<file path="src/rtl/packet_pkg.sv">
// packet_pkg
//   Protocol definitions shared by both ends of the UART command link:
//   - frame delimiters and command codes
//   - payload_len(), which gives the payload size of a command (0 = unsupported)
//   - the state encoding of the frame builder FSM
package packet_pkg;

    localparam logic [7:0] HEADER    = 8'hAA;
    localparam logic [7:0] FOOTER    = 8'h55;
    localparam logic [7:0] CMD_FREQ  = 8'h01;
    localparam logic [7:0] CMD_PHASE = 8'h02;
    localparam logic [7:0] CMD_AMP   = 8'h03;

    typedef enum logic [2:0] {
        ST_IDLE,
        ST_HEADER,
        ST_CMD,
        ST_DATA,
        ST_FOOTER
    } state_t;

    // Number of payload bytes carried by a command; 0 marks an unsupported code.
    function automatic logic [2:0] payload_len(input logic [7:0] cmd);
        case (cmd)
            CMD_FREQ,
            CMD_PHASE: return 3'd4;
            CMD_AMP:   return 3'd2;
            default:   return 3'd0;
        endcase
    endfunction

endpackage

</file>
<file path="src/rtl/packet_builder.sv">
// packet_builder
//   Serialises one command frame per accepted request into a byte stream for
//   the UART transmitter: HEADER, command byte, big-endian payload, FOOTER.
//
// Ports
//   clk          system clock
//   reset        asynchronous, active-low reset
//   req_cmd      command byte of the requested frame
//   req_payload  payload; for CMD_AMP only [15:0] is sent
//   req_valid    request present
//   req_ready    builder can accept a request (IDLE only)
//   tx_data      byte to the UART transmitter
//   tx_valid     tx_data is valid
//   tx_ready     transmitter accepts the byte this cycle
//   frame_done   one-cycle pulse after the footer byte is accepted
//   cmd_err      one-cycle pulse after a request with an unsupported cmd is accepted
module packet_builder
    import packet_pkg::*;
(
    input  logic        clk,
    input  logic        reset,
    input  logic [7:0]  req_cmd,
    input  logic [31:0] req_payload,
    input  logic        req_valid,
    output logic        req_ready,
    output logic [7:0]  tx_data,
    output logic        tx_valid,
    input  logic        tx_ready,
    output logic        frame_done,
    output logic        cmd_err
);

    state_t      r_state;
    state_t      w_nextState;
    logic [1:0]  r_cnt;
    logic [1:0]  w_nextCnt;
    logic [7:0]  r_cmd;
    logic [31:0] r_payload;
    logic        r_frameDone;
    logic        r_cmdErr;

    logic        w_accept;
    logic [2:0]  w_reqLen;
    logic [2:0]  w_latLen;
    logic        w_lastByte;
    logic [1:0]  w_byteIdx;
    logic [7:0]  w_dataByte;

    // req_ready is gated by reset so it reads 0 for the whole time reset is held.
    assign req_ready  = reset && (r_state == ST_IDLE);
    assign w_accept   = req_valid && req_ready;
    assign w_reqLen   = payload_len(req_cmd);
    assign w_latLen   = payload_len(r_cmd);
    assign w_lastByte = ({1'b0, r_cnt} == (w_latLen - 3'd1));

    // AMP frames carry only the low half-word, so their counter is offset by two
    // to start at [15:8]; wider commands start at [31:24].
    assign w_byteIdx  = (r_cmd == CMD_AMP) ? (r_cnt + 2'd2) : r_cnt;

    always_comb begin
        w_dataByte = 8'h00;
        case (w_byteIdx)
            2'd0:    w_dataByte = r_payload[31:24];
            2'd1:    w_dataByte = r_payload[23:16];
            2'd2:    w_dataByte = r_payload[15:8];
            default: w_dataByte = r_payload[7:0];
        endcase
    end

    assign frame_done = r_frameDone;
    assign cmd_err    = r_cmdErr;

    // Next-state and output decode. State and counter only move on a transfer,
    // which is what keeps tx_data stable while the transmitter stalls.
    always_comb begin
        w_nextState = r_state;
        w_nextCnt   = r_cnt;
        tx_valid    = 1'b0;
        tx_data     = 8'h00;
        case (r_state)
            ST_IDLE: begin
                if (w_accept && (w_reqLen != 3'd0)) begin
                    w_nextState = ST_HEADER;
                end
            end
            ST_HEADER: begin
                tx_valid = 1'b1;
                tx_data  = HEADER;
                if (tx_ready) begin
                    w_nextState = ST_CMD;
                end
            end
            ST_CMD: begin
                tx_valid = 1'b1;
                tx_data  = r_cmd;
                if (tx_ready) begin
                    w_nextState = ST_DATA;
                    w_nextCnt   = 2'd0;
                end
            end
            ST_DATA: begin
                tx_valid = 1'b1;
                tx_data  = w_dataByte;
                if (tx_ready) begin
                    if (w_lastByte) begin
                        w_nextState = ST_FOOTER;
                    end else begin
                        w_nextCnt = r_cnt + 2'd1;
                    end
                end
            end
            ST_FOOTER: begin
                tx_valid = 1'b1;
                tx_data  = FOOTER;
                if (tx_ready) begin
                    w_nextState = ST_IDLE;
                end
            end
            default: begin
                w_nextState = ST_IDLE;
            end
        endcase
    end

    // State register, request latch and the two status pulses.
    always_ff @(posedge clk or negedge reset) begin
        if (!reset) begin
            r_state     <= ST_IDLE;
            r_cnt       <= 2'd0;
            r_cmd       <= 8'h00;
            r_payload   <= 32'h0;
            r_frameDone <= 1'b0;
            r_cmdErr    <= 1'b0;
        end else begin
            r_state     <= w_nextState;
            r_cnt       <= w_nextCnt;
            r_frameDone <= (r_state == ST_FOOTER) && tx_ready;
            r_cmdErr    <= w_accept && (w_reqLen == 3'd0);
            if (w_accept && (w_reqLen != 3'd0)) begin
                r_cmd     <= req_cmd;
                r_payload <= req_payload;
            end
        end
    end

endmodule
</file>
<file path="config.mk">
export PLATFORM = ihp-sg13g2
export DESIGN_NAME = packet_builder
export DESIGN_NICKNAME = d
export VERILOG_FILES = /design/src/rtl/packet_pkg.sv /design/src/rtl/packet_builder.sv
export SDC_FILE = /design/constraint.sdc
export NUM_CORES = 1
export LEC_CHECK = 0
export BUFFER_PORTS_ARGS = -buffer_cell sg13g2_buf_2
export CAP_MARGIN = 15
export CORE_MARGIN = 25
export CORE_UTILIZATION = 32
export CTS_CLUSTER_DIAMETER = 40
export DETAILED_ROUTE_END_ITERATION = 10
export GPL_ROUTABILITY_DRIVEN = 0
export SYNTH_ARGS = -nofsm -noshare
export SYNTH_HDL_FRONTEND = slang
export SYNTH_SLANG_ARGS = --single-unit
</file>
<file path="constraint.sdc">
create_clock -name clk -period 1.13 [get_ports clk]
set_input_delay 0.1695 -clock clk [delete_from_list [all_inputs] [get_ports clk]]
set_output_delay 0.1695 -clock clk [all_outputs]
set_load 0.01 [all_outputs]
</file>
==> results by group, run 1 <==
Setup path
  • Critical Path RT: 960 ps
  • CP Cell Sequence: nor4_2 > buf_2 > nand4_1 > buf_2 > a221oi_1 > o21ai_1 > buf_2
  • Worst-path fanout max: 3
  • Buf/Inv on CP: 3
  • Setup CP Type: flip-flop to output pin
  • Endpoint class of the critical path: output pin
  • Worst Path Arrival: 1300 ps
  • Kind of cell adding the most delay to the critical path: buffers and inverters
  • Critical path's slowest cell: dfrbpq_2
  • CP Launch Type: flip-flop
  • Most used cell, CP: buf_2
  • Critical Path Max Stage Delay: 190 ps

Final layout
  • Number of nets in the layout: 397
  • Layout overhead on the synthesized area: 28.31%
  • Antenna fix cells: 0
  • Final core utilization: 42.09%
  • Fin area: 5871 um2
  • Share of cells above drive strength 1: 29.55%
  • Non-filler cells in the finished layout: 352
  • Layout fillers: 873

Flow run
  • Max cap viols: 0

Timing
  • Final hold slack: 130.0 ps
  • Setup TNS: -3902 ps
  • RSZ-0062 raised after global routing: yes
  • Skew final: 7.759 ps
  • Final Cycle Share: 130.2%
  • Fmax: 679.6 MHz
  • Final worst slack: -341.5 ps
  • Pins over their fanout limit: 0
  • Max_slew headroom: 90.68%
  • Final Max Tran Viols: 0
  • # setup viols final: 46
  • Final hold vios: 0
  • Worst-Margin Slew: 233.6 ps
  • Fin crit period: 1472 ps

Synth
  • Post-synthesis register bit count: 47
  • Avg Cell Area, Syn: 20.34 um2
  • Top cells by area, synth: dfrbpq_1 (50%), mux2_1 (20%), or2_1 (4.4%), a221oi_1 (3.5%), buf_8 (2.6%)
  • Main synth FF type: dfrbpq_1
  • Synthesized cell area: 4576 um2
  • Warnings, synthesis: 1
  • Post-synth cell types: 29
  • Top-count cell post-synth: mux2_1
  • Largest area contributor in the netlist: dfrbpq_1
  • Post-Syn Instances: 225
  • Yosys top cell area share: 50.32%
  • Post-synth top cells: mux2_1 (51), dfrbpq_1 (47), or2_1 (22)
  • Seq/Total Area, Yosys: 50.32%
  • Syn_nets: 269

Drt
  • WL Metal3: 4160 um
  • Routed WL per cell: 27.89 um
  • Vias per std cell: 5.884
  • Post-route DRC: 0
  • DRT Wirelength: 9817 um
  • Post-DRT Antenna Nets: 0
  • Drt first pass iters: 4
  • Vias: 2,071
  • Iteration-0 DRC Markers: 124
  • Metal4 wire len: 333 um
  • WL Metal2: 5324 um

Die
  • Tap cells: 0
  • I/O pin count: 56
  • Die Width: 169.6 um
  • Initial core utilization: 32.80%
  • Core area: 13,950 um2
  • Die area: 28,760 um2
  • Core Rows: 31
  • Die H: 169.6 um

Status
  • Outcome: finished with violations
  • Failing checks: setup timing

Global route
  • Tot GR Track Use: 4.655%
  • First-pass GRT wire length: 14,800 um
  • Number of global-route vias before repair: 2,206
  • Gr ovfl total: 0
  • Largest net degree at the start of global routing: 9
  • Initial antenna violation count: 0

Clock tree
  • H-tree levels: 3
  • CTS max path bufs: 2
  • Clk Latency, worst-skew pair: 230 ps
  • Clock sink count: 47
  • CTS tree: done
  • Hold Buf Count CTS: 0
  • Total CTS buffers: 9
  • Clock root buffer: buf_4
  • Clk pin slew, worst setup/hold paths: 50 ps

Pwr
  • Tot Pwr: 3.494 mW
  • Leakage: 536.0 nW
  • Power density over the cells: 595.0 nW/um2
  • Worst vdd ir: 6.493 mV

Placement
  • Post-Place Setup Slack: -68.89 ps
  • Port Buf Inserts: 55
  • Placed Area: 5376 um2
  • Post-DP HPWL: 7773 um
  • Placed cell count: 321

Hold path
  • Type of the most critical hold path: input pin to flip-flop
state kept, by name (all words and copies together), names as in the netlist:
| signal | flops |
|---|---|
| r_payload | 32 |
| r_cmd | 8 |
| frame_done | 1 |
| r_cnt | 2 |
| r_state | 3 |
| cmd_err | 1 |
per-layer routing:
layer	vias up	part of all wire (%)	track usage, %
Metal5	-	0	0
Metal2	915	54	11.70
Metal4	0	3.4	0
Metal3	50	42	7.391
Metal1	1106	-	-
power breakdown:
part,switching [mW],internal (mW),total [mW]
combinational,0.244,0.293,0.536
sequential,0.0261,2.27,2.30
clock,0.361,0.296,0.657
worst paths after layout:
check                                start            end  depth (start not counted)  slack, ps
setup / recovery                  r_cmd[6]     tx_data[6]                          7       -340
min in group asynchronous            reset  r_payload[23]                          2        340
max in group asynchronous            reset   r_payload[2]                          4        320
hold / removal             req_payload[10]  r_payload[10]                          2        130
setup reg to reg                  r_cmd[6]     r_state[0]                         10       -140
hold reg to reg              r_payload[17]  r_payload[17]                          1        320
layout make-up:
cell class                      count  area [um2]  share of cell area [%]
Clock inverter                      1       5.443                 0.09271
Multi-Input combinational cell    159        2074                   35.32
Clock buffer                        9       130.6                   2.225
Inverter                            4       23.59                  0.4017
Timing Repair Buffer              132        1328                   22.62
Sequential cell                    47        2310                   39.34
worst register-to-register path: stages, from the launching register on:
cell      delay, ps
dfrbpq_2        190
nor4_2          150
buf_2           110
buf_1            70
buf_1            60
buf_1            60
buf_1            60
buf_2            80
and4_1          160
a21oi_2          60
or3_1           150
cells in the final DEF, fill, tap and decap left out, drive strengths merged:
master / instances
dfrbpq: 47
nand3: 11
inv: 5
o21ai: 8
nand4: 2
xnor2: 1
nor4: 3
a221oi: 11
nor2b: 9
or2: 22
and4: 3
nand2: 5
mux2: 51
and3: 4
a21oi: 11
xor2: 2
or3: 1
buf: 141
nor2: 7
nor3: 1
nand3b: 4
and2: 2
nand2b: 1
repair_timing:
| action | in CTS | in global routing |
|---|---|---|
| setup buffers | 15 | 12 |
| gates resized for setup | 7 | 21 |
| endpoints found under the setup margin | 20 | 48 |
| hold endpoints to repair | 0 | 0 |
| pin swaps | 12 | 4 |
cells by family after synthesis:
group	share of synthesized area, %
compound gates	7.256
xor+xnor	0.9516
buf+inv	4.956
flops	50.32
mux	20.22
simple gates	16.30
(Power assumes the default switching activity.)
==> run 2: changes to the inputs <==
--- a/config.mk
+++ b/config.mk
@@ -7,11 +7,13 @@
 export LEC_CHECK = 0
 export BUFFER_PORTS_ARGS = -buffer_cell sg13g2_buf_2
 export CAP_MARGIN = 15
+export CORE_ASPECT_RATIO = 1.25
 export CORE_MARGIN = 25
 export CORE_UTILIZATION = 32
 export CTS_CLUSTER_DIAMETER = 40
 export DETAILED_ROUTE_END_ITERATION = 10
 export GPL_ROUTABILITY_DRIVEN = 0
+export RECOVER_POWER = 100
 export SYNTH_ARGS = -nofsm -noshare
 export SYNTH_HDL_FRONTEND = slang
 export SYNTH_SLANG_ARGS = --single-unit
==> results by group, run 2 (synthesis gave the netlist of run 1 again) <==
Global route
  • Gr ovfl total: 0
  • First-pass GRT wire length: 14,440 um
  • Number of global-route vias before repair: 2,135
  • Tot GR Track Use: 4.621%
  • Largest net degree at the start of global routing: 9
  • Initial antenna violation count: 0

Final layout
  • Number of flip-flops in the largest register: 32
  • Layout overhead on the synthesized area: 23.79%
  • Biggest register: r_payload
  • Most common cell after layout, fill and taps aside: buf_2
  • Most frequent cells in the layout: buf_2 (61), mux2_1 (51), dfrbpq_1 (43), buf_1 (42), or2_1 (22)
  • Biggest regs: r_payload (32), r_cmd (8), r_state (3)
  • Antenna fix cells: 0
  • Share of cells above drive strength 1: 27.76%
  • Number of nets in the layout: 380

Placement
  • Port Buf Inserts: 55
  • Post-DP HPWL: 7635 um
  • Post-Place Setup Slack: -81.91 ps

Setup path
  • CP Launch Type: flip-flop
  • R2r setup slk: -10 ps
  • Setup CP Type: flip-flop to output pin
  • Critical Path RT: 960 ps
  • Worst-path fanout max: 3
  • Worst Path Arrival: 1260 ps
  • Endpoint class of the critical path: output pin

Timing
  • Final Cycle Share: 126.4%
  • Setup TNS: -2223 ps
  • Final Max Tran Viols: 0
  • Skew final: 5.690 ps
  • Pins over their fanout limit: 0
  • Max_slew headroom: 90.32%
  • Final hold vios: 0
  • Fin crit period: 1428 ps
  • # setup viols final: 11
  • RSZ-0062 raised after global routing: yes
  • Worst-Margin Slew: 242.7 ps
  • Final worst slack: -298.3 ps
  • Fmax: 700.1 MHz
  • Final hold slack: 121.9 ps

Clock tree
  • CTS tree: done
  • H-tree levels: 3
  • Clock root buffer: buf_4
  • Hold Buf Count CTS: 0
  • Clk Latency, worst-skew pair: 230 ps
  • Total CTS buffers: 9
  • Clk pin slew, worst setup/hold paths: 50 ps
  • CTS max path bufs: 2
  • Clock sink count: 47

Drt
  • Vias per std cell: 5.979
  • Post-DRT Antenna Nets: 0
  • DRT Wirelength: 9465 um
  • Drt first pass iters: 4
  • Post-route DRC: 0
  • Vias: 2,003
  • Iteration-0 DRC Markers: 87
  • Routed WL per cell: 28.25 um

Die
  • Core area: 13,630 um2
  • Core Rows: 34
  • Die area: 28,830 um2
  • I/O pin count: 56
  • Tap cells: 0
  • Die Width: 157.0 um
  • Initial core utilization: 33.56%
  • Die H: 183.7 um

Flow run
  • Max cap viols: 0

Pwr
  • Tot Pwr: 3.509 mW
  • Leakage: 528.9 nW
  • Power density over the cells: 619.5 nW/um2
  • Worst vdd ir: 20.17 mV

Hold path
  • Type of the most critical hold path: input pin to flip-flop

Status
  • Outcome: finished with violations
  • Failing checks: setup timing
## run 2: cell types whose count changed in the layout (fill, tap and decap cells not counted)
cell	previous run	this run
and4_1	2	3
and4_2	1	0
buf_1	53	42
buf_16	3	1
buf_2	66	61
buf_8	7	8
inv_1	4	5
inv_2	1	0
nor2_1	2	5
nor2_2	5	2
## run 2: per-layer routing
| layer | track usage (%) | routed length, um | vias to the layer above |
|---|---|---|---|
| Metal1 | - | - | 1068 |
| Metal2 | 11.50 | 5080 | 906 |
| Metal3 | 7.401 | 4178 | 29 |
| Metal4 | 0 | 205 | 0 |
| Metal5 | 0 | 0 | - |
## run 2: worst max-delay path, stage by stage (launching register included)
cell and delay [ps]:
dfrbpq_1 200, nor4_2 150, and4_1 210, buf_2 100
nand3_1 80, a221oi_1 150, buf_2 130
## run 2: stage by stage
step	instances	util (%)	cell area, um2
after floorplan	225	-	4576
after global placement	319	39.70	5412
after detailed placement	319	39.70	5412
after CTS	335	41.48	5655
after global routing	335	41.55	5665
final	335	41.55	5665
## run 2: final timing paths
path | start | to | cells past startpoint
setup / recovery | r_cmd[6] | tx_data[1] | 6
hold / removal | req_payload[22] | r_payload[22] | 2
setup reg to reg | r_state[0] | r_payload[23] | 6
hold reg to reg | r_payload[6] | r_payload[6] | 1
max in group asynchronous | reset | r_state[0] | 4
min in group asynchronous | reset | r_payload[18] | 2
## run 2: timing repair
| item | in CTS | in global routing |
|---|---|---|
| endpoints found under the hold margin | 0 | 0 |
| setup buffers | 7 | 1 |
| setup endpoints to repair | 10 | 28 |
| gates resized for setup | 11 | 11 |
| pin swaps | 11 | 6 |
## run 2: layout make-up
type,count,area [um2]
inverter,4,21.77
multi-input combinational,159,2061
clock inverter,1,5.443
sequential,47,2310
clock buffer,9,130.6
timing repair buffer,115,1136
fill,852,7969
## run 2: report_power, final
group          internal, mW  switching [mW]
Sequential             2.27          0.0166
Combinational         0.303           0.257
Clock                 0.296           0.363
==> run 3: changes to the inputs <==
--- a/config.mk
+++ b/config.mk
@@ -8,12 +8,11 @@
 export BUFFER_PORTS_ARGS = -buffer_cell sg13g2_buf_2
 export CAP_MARGIN = 15
 export CORE_ASPECT_RATIO = 1.25
-export CORE_MARGIN = 25
+export CORE_MARGIN = 18
 export CORE_UTILIZATION = 32
 export CTS_CLUSTER_DIAMETER = 40
 export DETAILED_ROUTE_END_ITERATION = 10
 export GPL_ROUTABILITY_DRIVEN = 0
-export RECOVER_POWER = 100
 export SYNTH_ARGS = -nofsm -noshare
 export SYNTH_HDL_FRONTEND = slang
 export SYNTH_SLANG_ARGS = --single-unit
==> results by group, run 3 (synthesis gave the netlist of run 1 again) <==
Clock tree
  • Clk Latency, worst-skew pair: 230 ps
  • CTS tree: done
  • Total CTS buffers: 9
  • Clock root buffer: buf_4
  • Clock sink count: 47
  • H-tree levels: 3
  • CTS max path bufs: 2
  • Hold Buf Count CTS: 0
  • Clk pin slew, worst setup/hold paths: 50 ps

Timing
  • Fin crit period: 1445 ps
  • # setup viols final: 8
  • Max_slew headroom: 91.03%
  • Setup TNS: -2170 ps
  • RSZ-0062 raised after global routing: yes
  • Fmax: 692.1 MHz
  • Pins over their fanout limit: 0
  • Worst-Margin Slew: 225.0 ps
  • Final worst slack: -314.9 ps
  • Final Max Tran Viols: 0
  • Final hold vios: 0
  • Skew final: 5.650 ps
  • Final Cycle Share: 127.9%

Global route
  • Largest net degree at the start of global routing: 9
  • Initial antenna violation count: 0
  • Number of global-route vias before repair: 2,065
  • Gr ovfl total: 0
  • Tot GR Track Use: 5.218%
  • First-pass GRT wire length: 13,760 um

Final layout
  • Antenna fix cells: 0
  • Number of nets in the layout: 374
  • Layout overhead on the synthesized area: 24.19%
  • Number of flip-flops in the largest register: 32
  • Most frequent cells in the layout: buf_2 (60), mux2_1 (51), dfrbpq_1 (42), buf_1 (36), or2_1 (22)
  • Biggest regs: r_payload (32), r_cmd (8), r_state (3)
  • Biggest register: r_payload
  • Layout fillers: 876
  • Share of cells above drive strength 1: 29.48%
  • Non-filler cells in the finished layout: 329
  • Most common cell after layout, fill and taps aside: buf_2

Placement
  • Port Buf Inserts: 55
  • Post-DP HPWL: 7282 um
  • Placed cell count: 312

Hold path
  • Hold depth: 2
  • Type of the most critical hold path: input pin to flip-flop

Setup path
  • Worst Path Arrival: 1280 ps
  • Setup CP Type: flip-flop to output pin
  • Endpoint class of the critical path: output pin
  • Worst reg-to-reg path cell count: 7
  • Critical Path RT: 960 ps
  • CP Launch Type: flip-flop
  • Worst-path fanout max: 5

Status
  • Failing checks: setup timing
  • Outcome: finished with violations

Die
  • Core Rows: 35
  • Die H: 169.7 um
  • Tap cells: 0
  • Die area: 24,260 um2
  • I/O pin count: 56
  • Core area: 14,100 um2
  • Initial core utilization: 32.46%
  • Die Width: 143.0 um

Drt
  • DRT Wirelength: 8987 um
  • Vias: 1,965
  • Iteration-0 DRC Markers: 113
  • Vias per std cell: 5.973
  • Routed WL per cell: 27.32 um
  • Post-DRT Antenna Nets: 0
  • Drt first pass iters: 4
  • Post-route DRC: 0

Flow run
  • Max cap viols: 0

Pwr
  • Tot Pwr: 3.458 mW
  • Power density over the cells: 608.5 nW/um2
  • Leakage: 560.3 nW
  • Worst vdd ir: 4.369 mV
run 3: critical path, stage by stage, from the launching register on:
cell	delay, ps
dfrbpq_2	190
nor4_2	160
and4_2	250
nand3_1	90
a221oi_1	210
buf_2	150
run 3: final timing paths:
kind | from | end | slack, ps
worst max-delay path | r_cmd[4] | tx_data[5] | -310
worst min-delay path | req_payload[22] | r_payload[22] | 130
worst max register to register | r_state[0] | r_cmd[0] | 40
worst min register to register | r_payload[12] | r_payload[12] | 320
max in group asynchronous | reset | r_state[2] | 410
min in group asynchronous | reset | r_payload[9] | 260
run 3: power by group:
group          switching, mW  total [mW]  internal, mW
Clock                  0.351       0.647         0.295
Sequential            0.0258        2.30          2.28
Combinational          0.239       0.509         0.270
Total                  0.616        3.46          2.84
run 3: cell type report:
class                   count  area [um2]  share of cell area (%)
repair buffers            109        1145                   20.15
clock buffers               9       130.6                   2.299
flip-flops and latches     47        2312                   40.68
inverters                   4       21.77                  0.3831
multi-input cells         159        2068                   36.40
clock inverters             1       5.443                 0.09579
run 3: routing by layer:
layer / vias up / wire length [um] / part of all wire (%) / GRT usage (%)
Metal4: 2 / 241 / 2.7 / 0.2452
Metal3: 39 / 3699 / 41 / 7.777
Metal5: - / 3 / 0.033 / 0
Metal2: 861 / 5042 / 56 / 13.45
Metal1: 1063 / - / - / -
run 3: per-stage QoR:
stage / setup slack (ps) / utilization (%) / hold slack (ps) / cell area [um2]
finish: -314.9 / 40.31 / 125.9 / 5683
global route: -430.7 / 40.31 / 99.83 / 5683
global placement: -42.84 / 38.11 / 309.5 / 5372
CTS: -308.5 / 39.59 / 114.1 / 5581
floorplan: 26.09 / - / 265.0 / 4576
detailed placement: -89.38 / 38.11 / 310.2 / 5372
run 3: timing repair:
| action | CTS | global route |
|---|---|---|
| setup endpoints to repair | 19 | 50 |
| resized for setup | 5 | 11 |
| setup buffers | 5 | 4 |
| pin swaps | 12 | 6 |
| gates cloned | 0 | 0 |
